--- src/rtl/alu_pkg.sv ---
// Shared opcode/state types and helpers for the execute-stage sequencer.
package alu_pkg;

  localparam int ALU_W = 8;

  typedef enum logic [3:0] {
    OP_ADD  = 4'h0,
    OP_SUB  = 4'h1,
    OP_ADC  = 4'h2,
    OP_SBC  = 4'h3,
    OP_AND  = 4'h4,
    OP_OR   = 4'h5,
    OP_NOT  = 4'h6,
    OP_XNOR = 4'h7,
    OP_ASR  = 4'h8,
    OP_LSL  = 4'h9,
    OP_LSR  = 4'hA,
    OP_ROL  = 4'hB,
    OP_ROR  = 4'hC,
    OP_RRC  = 4'hD
  } alu_op_e;

  typedef enum logic [1:0] {
    S_IDLE  = 2'd0,
    S_PASS1 = 2'd1,
    S_PASS2 = 2'd2,
    S_DONE  = 2'd3
  } exec_state_e;

  // Ops that can be split across two byte passes; the rest run once on the low byte.
  function automatic logic is_chainable(input logic [3:0] op);
    case (op)
      OP_ADD, OP_SUB, OP_ADC, OP_SBC,
      OP_AND, OP_OR, OP_NOT, OP_XNOR,
      OP_ASR, OP_LSR, OP_RRC:          is_chainable = 1'b1;
      default:                         is_chainable = 1'b0;
    endcase
  endfunction

  function automatic logic is_arith(input logic [3:0] op);
    is_arith = (op == OP_ADD) || (op == OP_SUB) || (op == OP_ADC) || (op == OP_SBC);
  endfunction

endpackage

--- src/rtl/ALU_8_BIT.sv ---
// Purely combinational 8-bit ALU; carry out of subtracts is a borrow.
module ALU_8_BIT
  import alu_pkg::*;
#(
  parameter int OP_W = 4
) (
  input  logic [ALU_W-1:0] i_a,
  input  logic [ALU_W-1:0] i_b,
  input  logic [OP_W-1:0]  i_op,
  input  logic             i_c_in,
  output logic [ALU_W-1:0] o_res,
  output logic             o_c_out
);

  logic [ALU_W:0] w_wide;

  always_comb begin
    w_wide  = '0;
    o_res   = '0;
    o_c_out = 1'b0;
    case (i_op)
      OP_ADD:  w_wide = {1'b0, i_a} + {1'b0, i_b};
      OP_SUB:  w_wide = {1'b0, i_a} - {1'b0, i_b};
      OP_ADC:  w_wide = {1'b0, i_a} + {1'b0, i_b} + {{ALU_W{1'b0}}, i_c_in};
      OP_SBC:  w_wide = {1'b0, i_a} - {1'b0, i_b} - {{ALU_W{1'b0}}, i_c_in};
      OP_AND:  w_wide = {1'b0, i_a & i_b};
      OP_OR:   w_wide = {1'b0, i_a | i_b};
      OP_NOT:  w_wide = {1'b0, ~i_a};
      OP_XNOR: w_wide = {1'b0, ~(i_a ^ i_b)};
      OP_ASR:  w_wide = {i_a[0], i_a[7], i_a[7:1]};
      OP_LSL:  w_wide = {i_a[7], i_a[6:0], 1'b0};
      OP_LSR:  w_wide = {i_a[0], 1'b0, i_a[7:1]};
      OP_ROL:  w_wide = {i_a[7], i_a[6:0], i_a[7]};
      OP_ROR:  w_wide = {i_a[0], i_a[0], i_a[7:1]};
      OP_RRC:  w_wide = {i_a[0], i_c_in, i_a[7:1]};
      default: w_wide = '0;
    endcase
    o_res   = w_wide[ALU_W-1:0];
    o_c_out = w_wide[ALU_W];
  end

endmodule

--- src/rtl/alu_exec.sv ---
// Execute-stage sequencer: one or two byte passes through ALU_8_BIT, owns the C/Z/N flags.
module alu_exec
  import alu_pkg::*;
#(
  parameter int OP_W = 4
) (
  input  logic            clk,
  input  logic            rst,
  input  logic            in_valid,
  output logic            in_ready,
  input  logic [OP_W-1:0] op,
  input  logic            wide,
  input  logic [15:0]     a,
  input  logic [15:0]     b,
  input  logic            c_set,
  input  logic            c_clr,
  output logic            out_valid,
  input  logic            out_ready,
  output logic [15:0]     result,
  output logic            flag_c,
  output logic            flag_z,
  output logic            flag_n
);

  exec_state_e      r_state, w_state_nxt;
  logic [OP_W-1:0]  r_op;
  logic             r_wide;
  logic [15:0]      r_a, r_b;
  logic [15:0]      r_result;
  logic             r_flag_c, r_flag_z, r_flag_n;
  logic             r_c_p1;

  logic [ALU_W-1:0] w_alu_a, w_alu_b, w_alu_res;
  logic [OP_W-1:0]  w_alu_op;
  logic             w_alu_cin, w_alu_cout;
  logic             w_chain, w_last;
  logic [15:0]      w_res_full;
  logic             w_c_nxt;

  assign w_chain   = r_wide && is_chainable(r_op);
  assign in_ready  = (r_state == S_IDLE);
  assign out_valid = (r_state == S_DONE);
  assign result    = r_result;
  assign flag_c    = r_flag_c;
  assign flag_z    = r_flag_z;
  assign flag_n    = r_flag_n;

  // Per-pass operand, opcode and carry-in steering onto the shared ALU
  always_comb begin
    w_alu_a   = r_a[7:0];
    w_alu_b   = r_b[7:0];
    w_alu_op  = r_op;
    w_alu_cin = 1'b0;
    if (r_state == S_PASS2) begin
      w_alu_a = r_a[15:8];
      w_alu_b = r_b[15:8];
    end
    case (r_op)
      OP_ADD, OP_SUB: begin
        if (r_state == S_PASS2) begin
          w_alu_op  = (r_op == OP_ADD) ? OP_ADC : OP_SBC;
          w_alu_cin = r_c_p1;
        end
      end
      OP_ADC, OP_SBC: w_alu_cin = (r_state == S_PASS2) ? r_c_p1 : r_flag_c;
      OP_ASR, OP_LSR, OP_RRC: begin
        if (w_chain && r_state == S_PASS1) begin
          w_alu_op  = OP_RRC;
          w_alu_cin = r_a[8];
        end else if (w_chain && r_state == S_PASS2 && r_op == OP_RRC) begin
          w_alu_cin = r_flag_c;
        end
      end
      default: ;
    endcase
  end

  ALU_8_BIT #(.OP_W(OP_W)) u_alu (
    .i_a     (w_alu_a),
    .i_b     (w_alu_b),
    .i_op    (w_alu_op),
    .i_c_in  (w_alu_cin),
    .o_res   (w_alu_res),
    .o_c_out (w_alu_cout)
  );

  always_comb begin
    w_state_nxt = r_state;
    case (r_state)
      S_IDLE:  if (in_valid) w_state_nxt = S_PASS1;
      S_PASS1: w_state_nxt = w_chain ? S_PASS2 : S_DONE;
      S_PASS2: w_state_nxt = S_DONE;
      S_DONE:  if (out_ready) w_state_nxt = S_IDLE;
      default: w_state_nxt = S_IDLE;
    endcase
  end

  // Full result and carry as they will stand on the edge entering DONE
  always_comb begin
    w_res_full = (r_state == S_PASS1) ? {8'h00, w_alu_res} : {w_alu_res, r_result[7:0]};
    w_last     = (r_state == S_PASS2) || (r_state == S_PASS1 && !w_chain);
    w_c_nxt    = r_flag_c;
    if (is_arith(r_op))
      w_c_nxt = w_alu_cout;
    else if (r_op == OP_RRC)
      w_c_nxt = (r_state == S_PASS1) ? w_alu_cout : r_c_p1;
  end

  always_ff @(posedge clk) begin
    if (rst) begin
      r_state  <= S_IDLE;
      r_result <= '0;
      r_flag_c <= 1'b0;
      r_flag_z <= 1'b0;
      r_flag_n <= 1'b0;
      r_c_p1   <= 1'b0;
    end else begin
      r_state <= w_state_nxt;
      case (r_state)
        S_IDLE: begin
          if (c_clr)      r_flag_c <= 1'b0;
          else if (c_set) r_flag_c <= 1'b1;
        end
        S_PASS1: begin
          r_result <= w_res_full;
          r_c_p1   <= w_alu_cout;
        end
        S_PASS2: r_result <= w_res_full;
        default: ;
      endcase
      if (w_last) begin
        r_flag_c <= w_c_nxt;
        r_flag_z <= w_chain ? (w_res_full == 16'h0000) : (w_res_full[7:0] == 8'h00);
        r_flag_n <= w_chain ? w_res_full[15] : w_res_full[7];
      end
    end
  end

  // Operand capture on accept; data path needs no reset
  always_ff @(posedge clk) begin
    if (r_state == S_IDLE && in_valid) begin
      r_op   <= op;
      r_wide <= wide;
      r_a    <= a;
      r_b    <= b;
    end
  end

endmodule

--- config.mk ---
export PLATFORM = asap7
export DESIGN_NAME = alu_exec
export DESIGN_NICKNAME = d
export VERILOG_FILES = /design/src/rtl/alu_pkg.sv /design/src/rtl/ALU_8_BIT.sv /design/src/rtl/alu_exec.sv
export SDC_FILE = /design/constraint.sdc
export NUM_CORES = 1
export LEC_CHECK = 0
export ABC_AREA = 0
export BUFFER_PORTS_ARGS = -buffer_cell BUFx4_ASAP7_75t_R
export CORE_MARGIN = 1
export CORE_UTILIZATION = 60
export CORNER = WC
export CTS_CLUSTER_SIZE = 40
export DETAILED_ROUTE_END_ITERATION = 7
export PLACE_DENSITY_LB_ADDON = 0.15
export SETUP_SLACK_MARGIN = 15.0
export SYNTH_ARGS = -nofsm -noshare
export SYNTH_HDL_FRONTEND = slang
export SYNTH_SLANG_ARGS = --single-unit
--- constraint.sdc ---
# times in ps, capacitances in fF
create_clock -name clk -period 1185 [get_ports clk]
set_input_delay 237 -clock clk [delete_from_list [all_inputs] [get_ports clk]]
set_output_delay 237 -clock clk [all_outputs]
set_load 5 [all_outputs]
--- asap7_excerpts/config.mk ---
# Excerpt of asap7/config.mk
# A value set with ?= is a default, which the design's own settings replace.
export DONT_USE_CELLS          = *x1p*_ASAP7* *xp*_ASAP7*
export DONT_USE_CELLS          += SDF* ICG*
export MIN_ROUTING_LAYER       ?= M2
export MIN_CLK_ROUTING_LAYER   ?= M4
export MAX_ROUTING_LAYER       ?= M7
--- asap7_excerpts/tech.lef ---
# Excerpt of asap7/lef/asap7_tech_1x_201209.lef
LAYER M1
  TYPE ROUTING ;
  DIRECTION VERTICAL ;
  PITCH 0.036 ;
  WIDTH 0.018 ;
END M1
LAYER M2
  TYPE ROUTING ;
  DIRECTION HORIZONTAL ;
  WIDTH 0.018 ;
  PITCH 0.045 0.036 ;
END M2
LAYER M3
  TYPE ROUTING ;
  DIRECTION VERTICAL ;
  PITCH 0.036 ;
  WIDTH 0.018 ;
END M3
LAYER M4
  TYPE ROUTING ;
  DIRECTION HORIZONTAL ;
  PITCH 0.048 ;
  WIDTH 0.024 ;
END M4
LAYER M5
  TYPE ROUTING ;
  DIRECTION VERTICAL ;
  PITCH 0.048 ;
  WIDTH 0.024 ;
END M5
LAYER M6
  TYPE ROUTING ;
  DIRECTION HORIZONTAL ;
  PITCH 0.064 ;
  WIDTH 0.032 ;
END M6
LAYER M7
  TYPE ROUTING ;
  DIRECTION VERTICAL ;
  PITCH 0.064 ;
  WIDTH 0.032 ;
  TYPE ROUTING ;
  DIRECTION VERTICAL ;
END M7
# Excerpt of asap7/lef/asap7sc7p5t_28_R_1x_220121a.lef
SITE asap7sc7p5t
  CLASS CORE ;
  SIZE 0.054 BY 0.270 ;
END asap7sc7p5t
--- asap7_excerpts/setRC.tcl ---
# Excerpt of asap7/setRC.tcl
# Resistance in kohm and capacitance in fF, per um of wire. Final timing uses extracted values instead.
set_layer_rc -layer M2 -resistance 4.62311E-02 -capacitance 1.84542E-01
set_layer_rc -layer M3 -resistance 3.63251E-02 -capacitance 1.53955E-01
set_layer_rc -layer M4 -resistance 2.03083E-02 -capacitance 1.89434E-01
set_layer_rc -layer M5 -resistance 1.93005E-02 -capacitance 1.71593E-01
set_layer_rc -layer M6 -resistance 1.18619E-02 -capacitance 1.76146E-01
set_layer_rc -layer M7 -resistance 1.25311E-02 -capacitance 1.47030E-01
set_wire_rc -signal -resistance 3.23151E-02 -capacitance 1.73323E-01
set_wire_rc -clock -resistance 5.13971E-02 -capacitance 1.44549E-01
--- asap7_excerpts/cells.lib ---
/* Excerpt of the cell library that the flow read, with its values unchanged. It holds, for a
   selection of cell families, the type with the most instances after synthesis of the first run.
   Some cells of the worst setup path after synthesis of the first run are included. Some of that
   path's arcs have their delay table, in full. Where several tables fit an arc's edges, the slowest
   sets its delay; tables that set no delay on this path are left out. All files have the units and
   conditions of the first. Everything else is left out. */
/* asap7/lib/NLDM/asap7sc7p5t_AO_RVT_SS_nldm_211120.lib.gz */
library (asap7sc7p5t_AO_RVT_SS_nldm_211120) {
  delay_model : table_lookup;
  capacitive_load_unit (1,ff);
  leakage_power_unit : "1pW";
  time_unit : "1ps";
  voltage_unit : "1V";
  nom_temperature : 100;
  nom_voltage : 0.63;
  operating_conditions (PVT_0P63V_100C) {
    process : 1;
    temperature : 100;
    voltage : 0.63;
  }
  lu_table_template (delay_template_7x7_x1) {
    variable_1 : input_net_transition;
    variable_2 : total_output_net_capacitance;
  }
  cell (AO21x1_ASAP7_75t_R) {
    area : 0.08748;
    leakage_power () {
      value : 1595.57;
    }
    pin (Y) {
      direction : output;
      function : "(A1 * A2) + (B)";
      max_capacitance : 46.08;
    }
    pin (A1) {
      direction : input;
      capacitance : 0.514506;
      rise_capacitance : 0.514506;
      fall_capacitance : 0.50706;
    }
    pin (A2) {
      direction : input;
      capacitance : 0.528252;
      rise_capacitance : 0.528014;
      fall_capacitance : 0.528252;
    }
    pin (B) {
      direction : input;
      capacitance : 0.529141;
      rise_capacitance : 0.525341;
      fall_capacitance : 0.529141;
    }
  }
  cell (AOI21x1_ASAP7_75t_R) {
    area : 0.11664;
    pin (Y) {
      direction : output;
      function : "(!A1 * !B) + (!A2 * !B)";
      max_capacitance : 23.04;
      timing () {
        related_pin : "B";
        timing_sense : negative_unate;
        timing_type : combinational;
        when : "(A1 * !A2)";
        cell_rise (delay_template_7x7_x1) {
          index_1 ("5, 10, 20, 40, 80, 160, 320");
          index_2 ("0.36, 0.72, 1.44, 2.88, 5.76, 11.52, 23.04");
          values ( \
            "12.7283, 15.146, 19.8562, 29.1023, 47.4111, 83.8864, 156.739", \
            "14.0341, 16.4854, 21.2389, 30.6509, 48.9096, 85.3163, 158.189", \
            "17.0664, 19.4792, 24.1901, 33.5064, 51.896, 88.2735, 161.183", \
            "21.4104, 24.5949, 30.3571, 39.7861, 58.305, 94.8436, 167.674", \
            "26.7855, 31.1011, 38.696, 51.1951, 71.2068, 107.711, 180.429", \
            "33.5176, 39.1619, 48.9716, 65.8487, 92.5095, 132.828, 206.324", \
            "41.4762, 48.7961, 61.6573, 83.9761, 119.51, 174.22, 258.916" \
          );
        }
      }
    }
    pin (A1) {
      direction : input;
      capacitance : 1.02945;
      rise_capacitance : 1.02081;
      fall_capacitance : 1.02945;
    }
    pin (A2) {
      direction : input;
      capacitance : 0.885352;
      rise_capacitance : 0.885352;
      fall_capacitance : 0.883103;
    }
    pin (B) {
      direction : input;
      capacitance : 1.06635;
      rise_capacitance : 1.06635;
      fall_capacitance : 1.06424;
    }
  }
}
/* asap7/lib/NLDM/asap7sc7p5t_INVBUF_RVT_SS_nldm_220122.lib.gz */
library (asap7sc7p5t_INVBUF_RVT_SS_nldm_211120) {
  lu_table_template (delay_template_7x7_x1) {
    variable_1 : input_net_transition;
    variable_2 : total_output_net_capacitance;
  }
  cell (BUFx2_ASAP7_75t_R) {
    area : 0.0729;
    pin (Y) {
      direction : output;
      function : "A";
      max_capacitance : 92.16;
      timing () {
        related_pin : "A";
        timing_sense : positive_unate;
        timing_type : combinational;
        cell_rise (delay_template_7x7_x1) {
          index_1 ("5, 10, 20, 40, 80, 160, 320");
          index_2 ("1.44, 2.88, 5.76, 11.52, 23.04, 46.08, 92.16");
          values ( \
            "24.4071, 29.7048, 39.3654, 58.0474, 95.0163, 168.819, 316.285", \
            "26.3042, 31.6256, 41.1868, 59.9505, 96.839, 170.67, 318.201", \
            "29.897, 35.1704, 44.8399, 63.53, 100.531, 174.337, 321.807", \
            "36.702, 41.9959, 51.6744, 70.2806, 107.291, 181.112, 328.579", \
            "46.8935, 52.3365, 62.1418, 80.8792, 117.768, 191.583, 339.081", \
            "60.9308, 66.7068, 76.5867, 95.437, 132.318, 205.994, 353.48", \
            "79.8397, 86.3696, 96.8407, 115.442, 152.355, 226.391, 373.977" \
          );
        }
      }
    }
    pin (A) {
      direction : input;
      capacitance : 0.5065;
      rise_capacitance : 0.5065;
      fall_capacitance : 0.506375;
    }
  }
  cell (INVx1_ASAP7_75t_R) {
    area : 0.04374;
    leakage_power () {
      value : 707.158;
    }
    pin (Y) {
      direction : output;
      function : "!A";
      max_capacitance : 46.08;
    }
    pin (A) {
      direction : input;
      capacitance : 0.578766;
      rise_capacitance : 0.578766;
      fall_capacitance : 0.578112;
    }
  }
}
/* asap7/lib/NLDM/asap7sc7p5t_SEQ_RVT_SS_nldm_220123.lib */
library (asap7sc7p5t_SEQ_RVT_SS_nldm_220123) {
  cell (DFFHQNx1_ASAP7_75t_R) {
    area : 0.2916;
    leakage_power () {
      value : 3148.24;
    }
    pin (QN) {
      direction : output;
      function : "IQN";
      max_capacitance : 46.08;
    }
    pin (CLK) {
      direction : input;
      capacitance : 0.446638;
      rise_capacitance : 0.446567;
      fall_capacitance : 0.446638;
    }
    pin (D) {
      direction : input;
      capacitance : 0.524726;
      rise_capacitance : 0.524726;
      fall_capacitance : 0.518657;
    }
    ff (IQN,IQNN) {
      clocked_on : "CLK";
      next_state : "!D";
    }
  }
}
/* asap7/lib/NLDM/asap7sc7p5t_SIMPLE_RVT_SS_nldm_211120.lib.gz */
library (asap7sc7p5t_SIMPLE_RVT_SS_nldm_211120) {
  lu_table_template (delay_template_7x7_x1) {
    variable_1 : input_net_transition;
    variable_2 : total_output_net_capacitance;
  }
  cell (NOR2x1_ASAP7_75t_R) {
    area : 0.08748;
    leakage_power () {
      value : 1352.53;
    }
    pin (Y) {
      direction : output;
      function : "(!A * !B)";
      max_capacitance : 46.08;
    }
    pin (A) {
      direction : input;
      capacitance : 0.940205;
      rise_capacitance : 0.913092;
      fall_capacitance : 0.940205;
    }
    pin (B) {
      direction : input;
      capacitance : 0.955654;
      rise_capacitance : 0.955654;
      fall_capacitance : 0.953931;
    }
  }
  cell (OR4x1_ASAP7_75t_R) {
    area : 0.10206;
    pin (Y) {
      direction : output;
      function : "(A) + (B) + (C) + (D)";
      max_capacitance : 46.08;
      timing () {
        related_pin : "A";
        timing_sense : positive_unate;
        timing_type : combinational;
        cell_fall (delay_template_7x7_x1) {
          index_1 ("5, 10, 20, 40, 80, 160, 320");
          index_2 ("0.72, 1.44, 2.88, 5.76, 11.52, 23.04, 46.08");
          values ( \
            "50.1902, 56.5222, 66.5801, 83.3008, 112.865, 169.198, 280.721", \
            "50.6596, 56.9817, 67.0799, 83.7848, 113.391, 169.679, 281.2", \
            "52.3696, 58.6737, 68.78, 85.5284, 115.071, 171.416, 282.938", \
            "57.2389, 63.5329, 73.6193, 90.342, 119.919, 176.262, 287.793", \
            "67.2633, 73.7112, 83.9587, 100.724, 130.36, 186.675, 298.191", \
            "81.4114, 87.9599, 98.5347, 115.88, 146.335, 202.887, 314.39", \
            "102.339, 109.308, 120.295, 138.114, 168.306, 225.757, 337.953" \
          );
        }
      }
    }
    pin (A) {
      direction : input;
      capacitance : 0.553988;
      rise_capacitance : 0.553988;
      fall_capacitance : 0.55117;
    }
    pin (B) {
      direction : input;
      capacitance : 0.50988;
      rise_capacitance : 0.503481;
      fall_capacitance : 0.50988;
    }
    pin (C) {
      direction : input;
      capacitance : 0.505853;
      rise_capacitance : 0.497947;
      fall_capacitance : 0.505853;
    }
    pin (D) {
      direction : input;
      capacitance : 0.524946;
      rise_capacitance : 0.515291;
      fall_capacitance : 0.524946;
    }
  }
}
---- Word level (Yosys, flattened, before mapping) ----
Memory sizes are Yosys's and may differ from the RTL's. A register that Yosys moved wholly into a read port is not among the register bits.
Index checks and enable logic that the tools add are counted.
storage, ports and cells
  memory bits (read-only) ................. 16
  memories ................................ 1
  bits of input ports ..................... 43
  latch bits .............................. 0
  output and inout bits ................... 21
  bits in registers ....................... 59
  memory bits (writable) .................. 0
memory list
  memory           depth  bits a word  read ports  clocked after memory_dff  wr ports  RTL line       source
  (no name shown)  16     1            1           1                         0         alu_pkg.sv:32  case (op)
operators by class
  div/mod/pow operators ................... 0
  bitwise operators ....................... 5
  muxes and demuxes ....................... 27
  reduce and logical (&&, ||, !) cells .... 24
  equality and inequality tests ........... 25
  multiply operators ...................... 0
  $add $sub $neg .......................... 4
  magnitude comparators ................... 0
  shifts and indexed selects .............. 0
operator list
  operator                                             number
  case mux 9 bit (14 select lines)                     1
  equality test 4 bit, second input constant           9
  equality test 4 x 2 -> 1 bit, second input constant  4
  equality test 4 x 3 -> 1 bit, second input constant  4
  zero test 16 bit                                     1
  2-to-1 mux 16 bit                                    1
  2-to-1 mux 8 bit                                     2
  inverter 8 bit                                       2
  2-to-1 mux 1 bit                                     15
  2-to-1 mux 4 bit                                     3
  adder 8 x 8 -> 9 bit                                 1
  adder 9 x 1 -> 9 bit                                 1
  subtractor 8 x 8 -> 9 bit                            1
  subtractor 9 x 1 -> 9 bit                            1
  AND 8 bit                                            1
  equality test 4 x 1 -> 1 bit, second input constant  2
  zero test 4 bit                                      2
  zero test 8 bit                                      1
  bitwise OR 8 bit                                     1
  case mux 2 bit (4 select lines)                      1
  case mux 4 bit (2 select lines)                      1
  bitwise XOR 8 bit                                    1
  logical AND 1 bit                                    6
  OR reduction 2 bit                                   3
  other kinds (15)                                     20

---- Logic depth before layout (Yosys ltp) ----
Gate-level depths: netlist of the first run.
  word-level depth ........................ 12
  mapped depth ............................ 20

---- Modules after synthesis ----
Synthesis of the first run repeated with hierarchy kept, for this count alone.
unflattened totals
  cells, all modules ...................... 610
  area, all modules ....................... 73.498 sq um
by module, submodules not included
  module     times used  cells an instance  area each (sq um)  seq. area each (sq um)
  alu_exec   1           341                42.792             17.496
  ALU_8_BIT  1           269                30.705             0.000

---- Worst setup path before layout of the first run ----
OpenSTA, ideal clock, no wires.
  kind .................................... register to register
  from .................................... register r_state[1]
  to ...................................... register r_flag_z (netlist: flag_z)
  stages on the path, launching flop included .. 19
  period minus slack after synthesis ...... 942.7 ps
  required time ........................... 1157.7 ps
  arrival time ............................ 915.4 ps
  buffers on the path ..................... 3
  path slack .............................. 242.3 ps
  cell sequence ........................... DFFHQNx1 -> INVx2 -> NAND2x1 -> BUFx2 -> BUFx2 -> AOI21x1 -> AND2x2 -> FAx1 -> INVx1 -> FAx1 -> OR4x1 -> OR3x1 -> XOR2x2 -> AO221x1 -> AOI21x1 -> AND3x1 -> OA221x2 -> AO32x1 -> BUFx3
between the ends
  longest elaborated chain between the ends .. 11
ends and longest elaborated chain
  item                                                                                RTL line         source
  start: declaration                                                                  alu_exec.sv:25   exec_state_e r_state, w_state_nxt;
  start signal: assignment                                                            alu_exec.sv:118  r_state <= w_state_nxt;
  parallel branches: the longest is 11 deep, another holds subtractor 8 x 8 -> 9 bit  -
  end signal: assignment                                                              alu_exec.sv:133  r_flag_z <= w_chain ? (w_res_full == 16'h0000) : (w_res_full[7:0] == 8'h00);
  end: declaration                                                                    alu_exec.sv:30   logic r_flag_c, r_flag_z, r_flag_n;
Parallel ways; which one is timed is not known.
A chain may end at the register's enable or synchronous reset.

---- Worst setup path in the final report of the first run ----
Ends and elaborated chain as after synthesis.

---- Use of the excerpt's cells after synthesis of the first run ----
instances and area
  library cell                   number  area of all instances (sq um)
  AO21x1                         81      7.086
  DFFHQNx1                       60      17.496
  NOR2x1                         55      4.811
  INVx1                          54      2.362
  BUFx2                          40      2.916
  AOI21x1                        19      2.216
  OR4x1                          15      1.531
  types not in the excerpt (35)  313     35.867
  all cells                      637     74.285

---- Worst setup path after synthesis of the first run, arc by arc ----
OpenSTA, ideal clock, no wires.
launch
  kind .................................... register to register
  clock arrival at the launching flip-flop .. 0.0 ps
arc by arc
  library cell  arc        transitions   input transition (ps)  fanout  load (fF)  cell delay (ps)  arrival at the output (ps)
  DFFHQNx1      CLK to QN  rise to rise  0.0                    2       1.70       77.0             77.0
  INVx2         A to Y     rise to fall  42.6                   9       5.28       30.8             107.7
  NAND2x1       A to Y     fall to rise  34.2                   7       3.62       44.6             152.3
  BUFx2         A to Y     rise to rise  64.0                   10      6.10       59.0             211.4
  BUFx2         A to Y     rise to rise  49.4                   10      5.88       54.5             265.9
  AOI21x1       A2 to Y    rise to fall  47.6                   4       2.68       30.2             296.1
  AND2x2        A to Y     fall to fall  46.0                   1       1.40       44.0             340.1
  FAx1          CI to CON  fall to rise  16.0                   2       0.95       34.0             374.1
  INVx1         A to Y     rise to fall  68.6                   1       1.40       29.3             403.4
  FAx1          CI to SN   fall to fall  30.7                   4       2.48       117.0            520.4
  OR4x1         A to Y     fall to fall  86.5                   3       3.07       86.2             606.6
  OR3x1         C to Y     fall to fall  47.1                   1       0.89       52.4             659.0
  XOR2x2        B to Y     fall to fall  20.9                   1       0.48       40.3             699.3
  AO221x1       B1 to Y    fall to fall  14.0                   1       1.06       46.0             745.3
  AOI21x1       B to Y     fall to rise  22.8                   4       2.87       34.3             779.7
  AND3x1        B to Y     rise to rise  57.1                   1       0.80       46.0             825.7
  OA221x2       A1 to Y    rise to rise  22.3                   1       0.37       31.5             857.2
  AO32x1        B2 to Y    rise to rise  11.6                   1       0.59       33.3             890.5
  BUFx3         A to Y     rise to rise  20.5                   1       0.52       24.9             915.4
end of the path
  arrival time ............................ 915.4 ps
  required time ........................... 1157.7 ps
  path slack .............................. 242.3 ps

==> out/metrics.yaml, run 1 <==
clock_network:
  clk_pin_slew_ps: 33
  clockBufferDepth: 2
  cts_hold_buffers: 0
  cts_tree: "done"
  cts_setup_buffers: 0
  root_buffer: "BUFx4"
  insertion_delay_ps: 93
  htreeDepth: 3
  cts_buffers: 9
  clock_sinks: 60
  ctsResizeCount: 0
synthesis:
  synth_most_common_cell: "AO21x1"
  yosysTopAreaCell: "DFFHQNx1"
  synth_compound_area_frac: 0.323
  synth_comb_area_leader: "compound AO/OA/AOI/OAI gates"
  synthCells: 637
  async_flop_share: 0
  ys_seq_area_frac: 0.236
  syn_area_um2: 74.3
  synthAdderAreaFrac: 0.0163
  synthTopCellsByArea: "DFFHQNx1, AO21x1, NOR2x1"
  ys.flop_type: "DFFHQNx1"
  synth_nets: 684
  ys_warn_count: 1
  synth_xor_area_frac: 0.0675
  syn-mean-instance-area_um2: 0.117
  ys_types: 42
  ys_seq_elements: 60
  ys_top_cells_by_count: "AO21x1, DFFHQNx1, NOR2x1"
  synth_top_area_share: 0.236
  synth-simple-area-share: 0.278
floorplan:
  top_level_ports: 64
  fp.dieArea_um2: 172
  coreArea_um2: 120
  die_height_um: 13.1
  start_util: 0.621
  die_w_um: 13.1
  core.rowCount: 40
drt:
  routedWlPerCell_um: 2.14
  drt_wl_total_um: 1620
  ant_nets: 0
  via_per_inst: 7.91
  m4WireLength_um: 183
  wl_m2_um: 624
  drt_iter0_markers: 165
  remaining_drc_errors: 0
  vias: 5988
  drt_pre_antenna_iters: 4
  wl_m3_um: 754
pwr:
  power.internal_mw: 0.194
  power_frac_comb: 0.633
  p_seq_frac: 0.247
  clockPowerShare: 0.120
  power.switching_mw: 0.140
  power_density_nw_per_um2: 4070
  ir_worst_vdd_mv: 2.40
  p_leak_nw: 952
  swShare: 0.418
setup_path:
  worstPathArrival_ps: 1101
  critPathKind: "reg -> reg"
  crit_required_ps: 1257
  end_kind: "flip-flop"
  critPathMaxFanout: 36
  critPathLaunchType: "flip-flop"
timing:
  report.final.slew_viol_count: 0
  period_share: 0.868
  slew_headroom: 0.279
  period_minus_slack_ps: 1029
  timing.setup.tns_ps: 0
  clock_skew_ps: 6.64
  hold_violations: 0
  tightest_slew_ps: 231
  rsz0062_at_grt: "no"
  fmax_mhz: 972
  setup_viol: 0
global_routing:
  gr-total-overflow: 0
  grt.total_usage: 0.113
  first_global_vias: 5425
  grt_max_degree: 76
  grt_pass1_wl_um: 2600
cells_and_area:
  fin_nets: 719
  fin_util: 0.687
  diodes: 0
  drive_gt1_frac: 0.340
  stdcell_count: 757
  area_delta_synth_final_pct: 10.5
run_status:
  status: "complete, no violations"
hold_path:
  hold_class: "reg -> reg"
placed_design:
  place.gp.congestion: 0.636
  placedCellCount: 741
  io_buffers: 63
  hpwl_um: 1270
job:
  maxCapViolCount: 0
==> power groups by stage <==
stage               Clock (mW)  Combinational [mW]  Sequential [mW]
detailed placement           0               0.209           0.0842
finish                  0.0402               0.212           0.0826
global placement             0               0.207           0.0840
floorplan                    0               0.189           0.0782
global route            0.0425               0.220           0.0836
CTS                     0.0406               0.210           0.0824
==> sequential cells by signal, indices dropped and copies added, names as in the netlist, named ones only <==
name and cells:
r_a 16, r_b 16, result 16, r_op 4, r_state 2, flag_c 1
flag_n 1, flag_z 1, r_c_p1 1, r_wide 1
==> cells by family (layout without fill, tap and decap cells) <==
logic type | Yosys count | after routing
flip-flops | 60 | 60
XOR/XNOR | 31 | 31
AO/OA/AOI/OAI | 211 | 211
buffers and inverters | 102 | 142
adder cells (fa/ha/maj) | 7 | 7
AND/OR/NAND/NOR | 226 | 226
==> worst max-delay path, stage by stage, from the launching register on <==
cell and delay, ps:
DFFHQNx1 90, INVx2 74, NAND2x1 125, BUFx2 94, AO21x1 87, NAND2x1 34, OA21x2 35, OR4x1 54
AND3x1 33, FAx1 99, OA211x2 65, INVx1 21, OR4x1 63, AOI22x1 40, AO32x1 44, AO32x1 37
==> routing by layer <==
layer  vias up  GRT usage  part of all wire
M7           -          0                 0
M6           0          0                 0
M5           3     0.0382             0.036
M4          57     0.0303              0.11
M3         441      0.208              0.47
M2        3160      0.278              0.38
M1        2327          -                 -
==> stage by stage <==
stage / hold WS, ps / power [mW] / setup WS [ps] / instance area [µm²]
after CTS: 92.0 / 0.333 / 169 / 82.1
after detailed placement: 90.3 / 0.293 / 171 / 80.1
after global routing: 96.5 / 0.346 / 122 / 82.1
final: 91.8 / 0.334 / 156 / 82.1
after floorplan: 87.2 / 0.267 / 242 / 74.3
after global placement: 90.6 / 0.291 / 188 / 80.1
==> worst paths after layout <==
check,startpoint,endpoint,slack [ps],cells after the start
hold reg to reg,result[0]$_SDFFE_PP0P_,result[0]$_SDFFE_PP0P_,92,1
setup reg to reg,r_state[1]$_SDFFE_PP0P_,flag_z$_SDFFE_PP0P_,156,15
setup / recovery,r_state[1]$_SDFFE_PP0P_,flag_z$_SDFFE_PP0P_,156,15
hold / removal,result[0]$_SDFFE_PP0P_,result[0]$_SDFFE_PP0P_,92,1
==> layout make-up <==
cell class,count,area (µm²)
Multi-Input combinational cell,475,50.8
Fill cell,700,37.4
Inverter,58,2.62
Clock inverter,2,0.146
Clock buffer,14,1.82
Tap cell,80,2.33
Timing Repair Buffer,68,6.84
Sequential cell,60,17.5
==> placed cells by master, fill, tap and decap left out, types with 11 or more instances in the layout <==
cell type  Yosys  layout
OR4x1         15      15
AOI21x1       19      19
OA21x2        24      24
BUFx4          0      72
AND2x2        26      26
AND3x1        47      47
NOR2x1        55      55
INVx1         54      54
OR2x2         11      11
OA211x2       35      35
NAND2x1       33      33
DFFHQNx1      60      59
XNOR2x2       23      23
AO221x1       12      12
OR3x1         20      20
AO21x1        81      81
Power figures use the tool's default switching activity.
==> run 2, diff against run 1 <==
--- a/config.mk
+++ b/config.mk
@@ -12,8 +12,11 @@
 export CORNER = WC
 export CTS_CLUSTER_SIZE = 40
 export DETAILED_ROUTE_END_ITERATION = 7
+export GPL_ROUTABILITY_DRIVEN = 0
 export PLACE_DENSITY_LB_ADDON = 0.15
 export SETUP_SLACK_MARGIN = 15.0
 export SYNTH_ARGS = -nofsm -noshare
 export SYNTH_HDL_FRONTEND = slang
+export SYNTH_HIERARCHICAL = 1
+export SYNTH_MINIMUM_KEEP_SIZE = 0
 export SYNTH_SLANG_ARGS = --single-unit
==> out/metrics.yaml, run 2 <==
run_status:
  status: "complete, no violations"
setup_path:
  r2r_cells: 18  # +3
  critPathKind: "reg -> reg"
  r2r-start: "r_state[1]$_SDFFE_PP0P_"
  cp_cell_sequence: "INVx4 -> NAND2x1 -> AOI21x1 -> INVx2 -> AND2x2 -> FAx1 -> INVx1 -> AND3x1 -> NAND2x1 -> AO21x1 -> AO211x2 -> XNOR2x2 -> AO221x1 -> OR4x1 -> OR5x1 -> OAI21x1 -> OA211x2 -> OA21x2"
  crit_top_cell: "NAND2x1"
  slowest_delay_ps: 100  # -25 ps
  crit_path_top_delay_cell: "AOI21x1"
  worstPathArrival_ps: 1155  # +54 ps
  crit_required_ps: 1258  # about the same
  end_kind: "flip-flop"
  rrSetupSlack_ps: 104  # -52 ps
  worstReg2RegEnd: "flag_z$_SDFFE_PP0P_"
  critPathMaxFanout: 28  # -22%
  critPathLaunchType: "flip-flop"
synthesis:
  ys.flop_type: "DFFHQNx1"
  ys_types: 41  # -2.4%
  synth-simple-area-share: 0.234  # -0.0430
  synth_top_area_share: 0.238  # +0.00252
  synthCells: 610  # -4.2%
  synth_comb_area_leader: "compound AO/OA/AOI/OAI gates"
  ys_warn_count: 33  # +32
  synthTopCellsByArea: "DFFHQNx1, AO21x1, NOR2x1"
  synth_nets: 655  # -4.2%
  synthAdderAreaFrac: 0.0181  # +0.00176
  async_flop_share: 0  # unchanged
  syn_area_um2: 73.5  # -1.1%
  ys_seq_elements: 60  # unchanged
  ys_seq_area_frac: 0.238  # +0.00252
  synth_most_common_cell: "AO21x1"
  yosysTopAreaCell: "DFFHQNx1"
  syn-mean-instance-area_um2: 0.120  # +3.3%
  ys_top_cells_by_count: "AO21x1, DFFHQNx1, INVx1"
  synth_xor_area_frac: 0.0678  # +0.000327
  synth_compound_area_frac: 0.348  # +0.0245
pwr:
  power.internal_mw: 0.206  # +6.1%
  p_leak_nw: 946  # -0.56%
  power.switching_mw: 0.141  # +0.74%
  clockPowerShare: 0.143  # +0.023
  p_seq_frac: 0.217  # -0.030
  ir_worst_vdd_mv: 2.31  # -3.5%
  power_density_nw_per_um2: 4310  # +5.8%
  swShare: 0.405  # -0.0125
  power_frac_comb: 0.640  # +0.007
floorplan:
  top_level_ports: 64  # unchanged
  coreArea_um2: 119  # -0.49%
  die_w_um: 13.1  # -0.45%
  fp.dieArea_um2: 171  # -0.90%
  die_height_um: 13.1  # -0.45%
  start_util: 0.618  # -0.00357
  core.rowCount: 40  # unchanged
clock_network:
  cts_buffers: 9  # unchanged
  cts_tree: "done"
  clockBufferDepth: 2  # unchanged
  root_buffer: "BUFx4"
  clock_sinks: 60  # unchanged
  ctsResizeCount: 0  # unchanged
  insertion_delay_ps: 93  # about the same
  clk_pin_slew_ps: 33  # about the same
  cts_setup_buffers: 0  # unchanged
  htreeDepth: 3  # unchanged
  cts_hold_buffers: 0  # unchanged
timing:
  rsz0062_at_grt: "no"
  setup_viol: 0  # unchanged
  period_share: 0.913  # +0.0443
  timing.setup.tns_ps: 0  # unchanged
  fmax_mhz: 925  # -4.9%
  setup_ws_ps: 104  # -52.5 ps
  slew_headroom: 0.296  # +0.0172
  clock_skew_ps: 6.75  # +0.117 ps
  period_minus_slack_ps: 1081  # +52.5 ps
  hold_violations: 0  # unchanged
  report.final.slew_viol_count: 0  # unchanged
  tightest_slew_ps: 225  # -5.51 ps
drt:
  vias: 5651  # -5.6%
  drt_pre_antenna_iters: 4  # unchanged
  ant_nets: 0  # unchanged
  via_per_inst: 7.84  # -0.92%
  routedWlPerCell_um: 2.10  # -2.1%
  drt_wl_total_um: 1510  # -6.8%
  remaining_drc_errors: 0  # unchanged
  drt_iter0_markers: 158  # -4.2%
hold_path:
  hp-start: "result[9]$_SDFFE_PP0P_"
  hold_depth: 2  # +1
  hold_class: "reg -> reg"
  holdPathEnd: "result[9]$_SDFFE_PP0P_"
placed_design:
  place_ws_ps: 118  # -53.0 ps
  hpwl_um: 1170  # -7.7%
  io_buffers: 63  # unchanged
cells_and_area:
  drive_gt1_frac: 0.353  # +0.0128
  area_delta_synth_final_pct: 9.68
  diodes: 0  # unchanged
  layout_commonest_cell: "AO21x1"
  fin_nets: 681  # -5.3%
  final_cell_mix: "AO21x1, BUFx4, DFFHQNx1"
job:
  maxCapViolCount: 0  # unchanged
global_routing:
  grt.total_usage: 0.112  # -0.00131
  gr-total-overflow: 0  # unchanged
  grt_pass1_wl_um: 2480  # -4.8%
  first_global_vias: 5247  # -3.3%
  grt_max_degree: 74  # -2.6%
run 2: cell type report:
cell class,count,area [µm²]
multi-input cells,446,49.1
flip-flops and latches,60,17.5
fillers,678,38.4
well taps,80,2.33
clock inverters,2,0.175
inverters,52,2.42
repair buffers,67,6.78
clock buffers,14,2.32
run 2: per-stage QoR:
stage / util / hold slack (ps) / cell area (µm²) / total power, mW / std cells
floorplan: - / 95.1 / 73.5 / 0.276 / 610
global placement: 0.657 / 96.4 / 78.1 / 0.296 / 705
detailed placement: 0.657 / 99.3 / 78.1 / 0.298 / 705
CTS: 0.678 / 99.0 / 80.6 / 0.347 / 721
global route: 0.678 / 104 / 80.6 / 0.360 / 721
finish: 0.678 / 99.6 / 80.6 / 0.347 / 721
run 2: power groups by stage:
stage | combinational, mW | sequential, mW | clock, mW
after detailed placement | 0.220 | 0.0772 | 0
after floorplan | 0.200 | 0.0756 | 0
after global placement | 0.218 | 0.0772 | 0
after global routing | 0.232 | 0.0762 | 0.0518
final | 0.222 | 0.0754 | 0.0496
after CTS | 0.221 | 0.0755 | 0.0501
run 2: worst max-delay path: cells and delay by family (launching register included):
family	cells	cell delay (ps)
buffers and inverters	3	138
AOI/OAI and AO/OA	7	331
xor gates and xnor gates	1	39
adders and majority gates	1	92
and+or+nand+nor	6	352
DFF	1	99
run 2: worst max path at each step:
stage	slack [ps]	cells after the start	start	endpoint
final	104	18	r_state[1]$_SDFFE_PP0P_	flag_z$_SDFFE_PP0P_
after global placement	143	18	r_state[1]$_SDFFE_PP0P_	flag_z$_SDFFE_PP0P_
after floorplan	194	21	r_state[0]$_SDFFE_PP0P_	flag_z$_SDFFE_PP0P_
after CTS	114	18	r_state[1]$_SDFFE_PP0P_	flag_z$_SDFFE_PP0P_
after detailed placement	118	18	r_state[1]$_SDFFE_PP0P_	flag_z$_SDFFE_PP0P_
after global routing	64	18	r_state[1]$_SDFFE_PP0P_	flag_z$_SDFFE_PP0P_
run 2: kinds of logic after synthesis:
logic type / count (synthesis)
compound gates: 215
xor+xnor: 31
fa+ha+maj: 9
buf+inv: 104
flops: 60
simple gates: 191
run 2: metal layers:
layer	wire, µm	GRT usage	vias to the layer above
M7	0	0	-
M6	0	0	0
M5	35	0.0258	0
M4	167	0.0383	49
M3	748	0.224	364
M2	560	0.257	3018
M1	-	-	2220
==> run 3, diff against run 2 <==
--- a/config.mk
+++ b/config.mk
@@ -7,8 +7,7 @@
 export LEC_CHECK = 0
 export ABC_AREA = 0
 export BUFFER_PORTS_ARGS = -buffer_cell BUFx4_ASAP7_75t_R
-export CORE_MARGIN = 1
-export CORE_UTILIZATION = 60
+export CORE_UTILIZATION = 54
 export CORNER = WC
 export CTS_CLUSTER_SIZE = 40
 export DETAILED_ROUTE_END_ITERATION = 7
==> constraint.sdc (replaced) <==
# times in ps, capacitances in fF
create_clock -name clk -period 990 [get_ports clk]
set_input_delay 198 -clock clk [delete_from_list [all_inputs] [get_ports clk]]
set_output_delay 198 -clock clk [all_outputs]
set_load 5 [all_outputs]
==> out/metrics.yaml, run 3 (synthesis gave the netlist of run 2 again) <==
placed_design:
  dpl_cell_area_um2: 79.3  # +1.5%
  io_buffers: 63  # unchanged
  hpwl_um: 1230  # +4.8%
drt:
  m4WireLength_um: 164  # -1.8%
  drt_wl_total_um: 1590  # +5.2%
  wl_m2_um: 588  # +5.0%
  remaining_drc_errors: 0  # unchanged
  via_per_inst: 7.85  # +0.10%
  wl_m3_um: 794  # +6.1%
  drt_iter0_markers: 162  # +2.5%
  ant_nets: 0  # unchanged
  dr.max_layer_used: "M5"
  routedWlPerCell_um: 2.15  # +2.6%
  drt_pre_antenna_iters: 4  # unchanged
  vias: 5798  # +2.6%
job:
  maxCapViolCount: 0  # unchanged
floorplan:
  die_w_um: 13.7  # +4.6%
  coreArea_um2: 132  # +11%
  die_height_um: 13.7  # +4.6%
  top_level_ports: 64  # unchanged
  core.rowCount: 42  # +5.0%
  start_util: 0.558  # -0.0595
  fp.dieArea_um2: 187  # +9.4%
timing:
  hold_violations: 0  # unchanged
  whs_ps: 101  # +1.06 ps
  timing.setup.tns_ps: 0  # unchanged
  period_share: 0.953  # +0.0406
  period_minus_slack_ps: 944  # -138 ps
  tightest_slew_ps: 231  # +6.23 ps
  rsz0062_at_grt: "no"
  report.final.slew_viol_count: 0  # unchanged
  slew_headroom: 0.277  # -0.0195
  fmax_mhz: 1060  # +15%
  clock_skew_ps: 6.83  # +0.0744 ps
  setup_viol: 0  # unchanged
setup_path:
  r2r_cells: 16  # -2
  crit_required_ps: 1062  # -196 ps
  rrSetupSlack_ps: 46  # -57 ps
  crit_path_end: "flag_z$_SDFFE_PP0P_"
  critPathKind: "reg -> reg"
  startpoint: "r_state[1]$_SDFFE_PP0P_"
  worstReg2RegEnd: "flag_z$_SDFFE_PP0P_"
  worstPathArrival_ps: 1016  # -139 ps
  end_kind: "flip-flop"
  critPathMaxFanout: 11  # -61%
  r2r-start: "r_state[1]$_SDFFE_PP0P_"
  critPathLaunchType: "flip-flop"
clock_network:
  clk_pin_slew_ps: 34  # about the same
  root_buffer: "BUFx4"
  htreeDepth: 3  # unchanged
  cts_tree: "done"
  cts_hold_buffers: 0  # unchanged
  cts_buffers: 9  # unchanged
  clockBufferDepth: 2  # unchanged
  clock_sinks: 60  # unchanged
  insertion_delay_ps: 92  # about the same
run_status:
  status: "complete, no violations"
pwr:
  p_leak_nw: 962  # +1.7%
  ir_worst_vdd_mv: 1.87  # -19%
  power_density_nw_per_um2: 5130  # +19%
  power_mw: 0.420  # +21%
hold_path:
  hold_class: "reg -> reg"
  hp-start: "result[15]$_SDFFE_PP0P_"
cells_and_area:
  fillers: 736  # +8.6%
  fin_area_um2: 81.8  # +1.5%
  fin_nets: 695  # +2.1%
  area_delta_synth_final_pct: 11.3
  diodes: 0  # unchanged
  layout_commonest_cell: "AO21x1"
  final_cell_mix: "AO21x1, BUFx4, DFFHQNx1"
  drive_gt1_frac: 0.371  # +0.0184
  fin_util: 0.621  # -0.0563
global_routing:
  gr-total-overflow: 0  # unchanged
  grt_max_degree: 74  # unchanged
  grt_pass1_wl_um: 2590  # +4.4%
  grt.total_usage: 0.108  # -0.00382
  first_global_vias: 5371  # +2.4%
[run 3: routing by layer]
metal	up-vias	global-route usage
M5	0	0.0305
M3	380	0.222
M1	2248	-
M6	0	0
M4	43	0.0285
M7	-	0
M2	3127	0.245
[run 3: area by class of cell]
cell class	count	area (µm²)	area share
clock buffers	14	2.23	0.0273
clock inverters	2	0.190	0.00232
inverters	52	2.42	0.0296
multi-input cells	446	49.2	0.601
flip-flops and latches	60	17.5	0.214
well taps	84	2.45	0.0299
repair buffers	81	7.83	0.0957
[run 3: critical path, cell delays in order, from the launching register on]
cell and delay, ps:
DFFHQNx1 100, INVx4 31, BUFx2 58, OR3x1 52, AO21x1 48, NAND2x1 64
INVx1 50, AND3x1 59, AO222x2 73, AO221x1 48, AO221x1 50, AO221x1 62
OR4x1 59, OR5x1 79, OAI21x1 14, OA211x2 41, OA21x2 30
[run 3: per-stage QoR]
stage,instances,setup WS [ps]
CTS,739,40.0
floorplan,610,19.2
detailed placement,723,43.2
global route,739,21.0
finish,739,46.5
global placement,723,48.1
[run 3: worst min-delay path by stage]
stage                              endpoint  slack (ps)  cells past startpoint
floorplan           result[15]$_SDFFE_PP0P_          95                      2
global placement     result[8]$_SDFFE_PP0P_          98                      2
detailed placement   result[9]$_SDFFE_PP0P_          99                      2
CTS                  result[9]$_SDFFE_PP0P_         100                      2
global route         result[8]$_SDFFE_PP0P_         105                      2
finish              result[15]$_SDFFE_PP0P_         101                      2
[run 3: timing repair]
item,in CTS,in global routing
gates resized for setup,0,2
setup endpoints to repair,0,1
setup buffers,0,0
[run 3: power by group]
group | switching, mW | leakage, nW | internal (mW)
Combinational | 0.138 | 742 | 0.132
Sequential | 0.0109 | 174 | 0.0789
Clock | 0.0230 | 45.9 | 0.0357
Total | 0.172 | 962 | 0.247
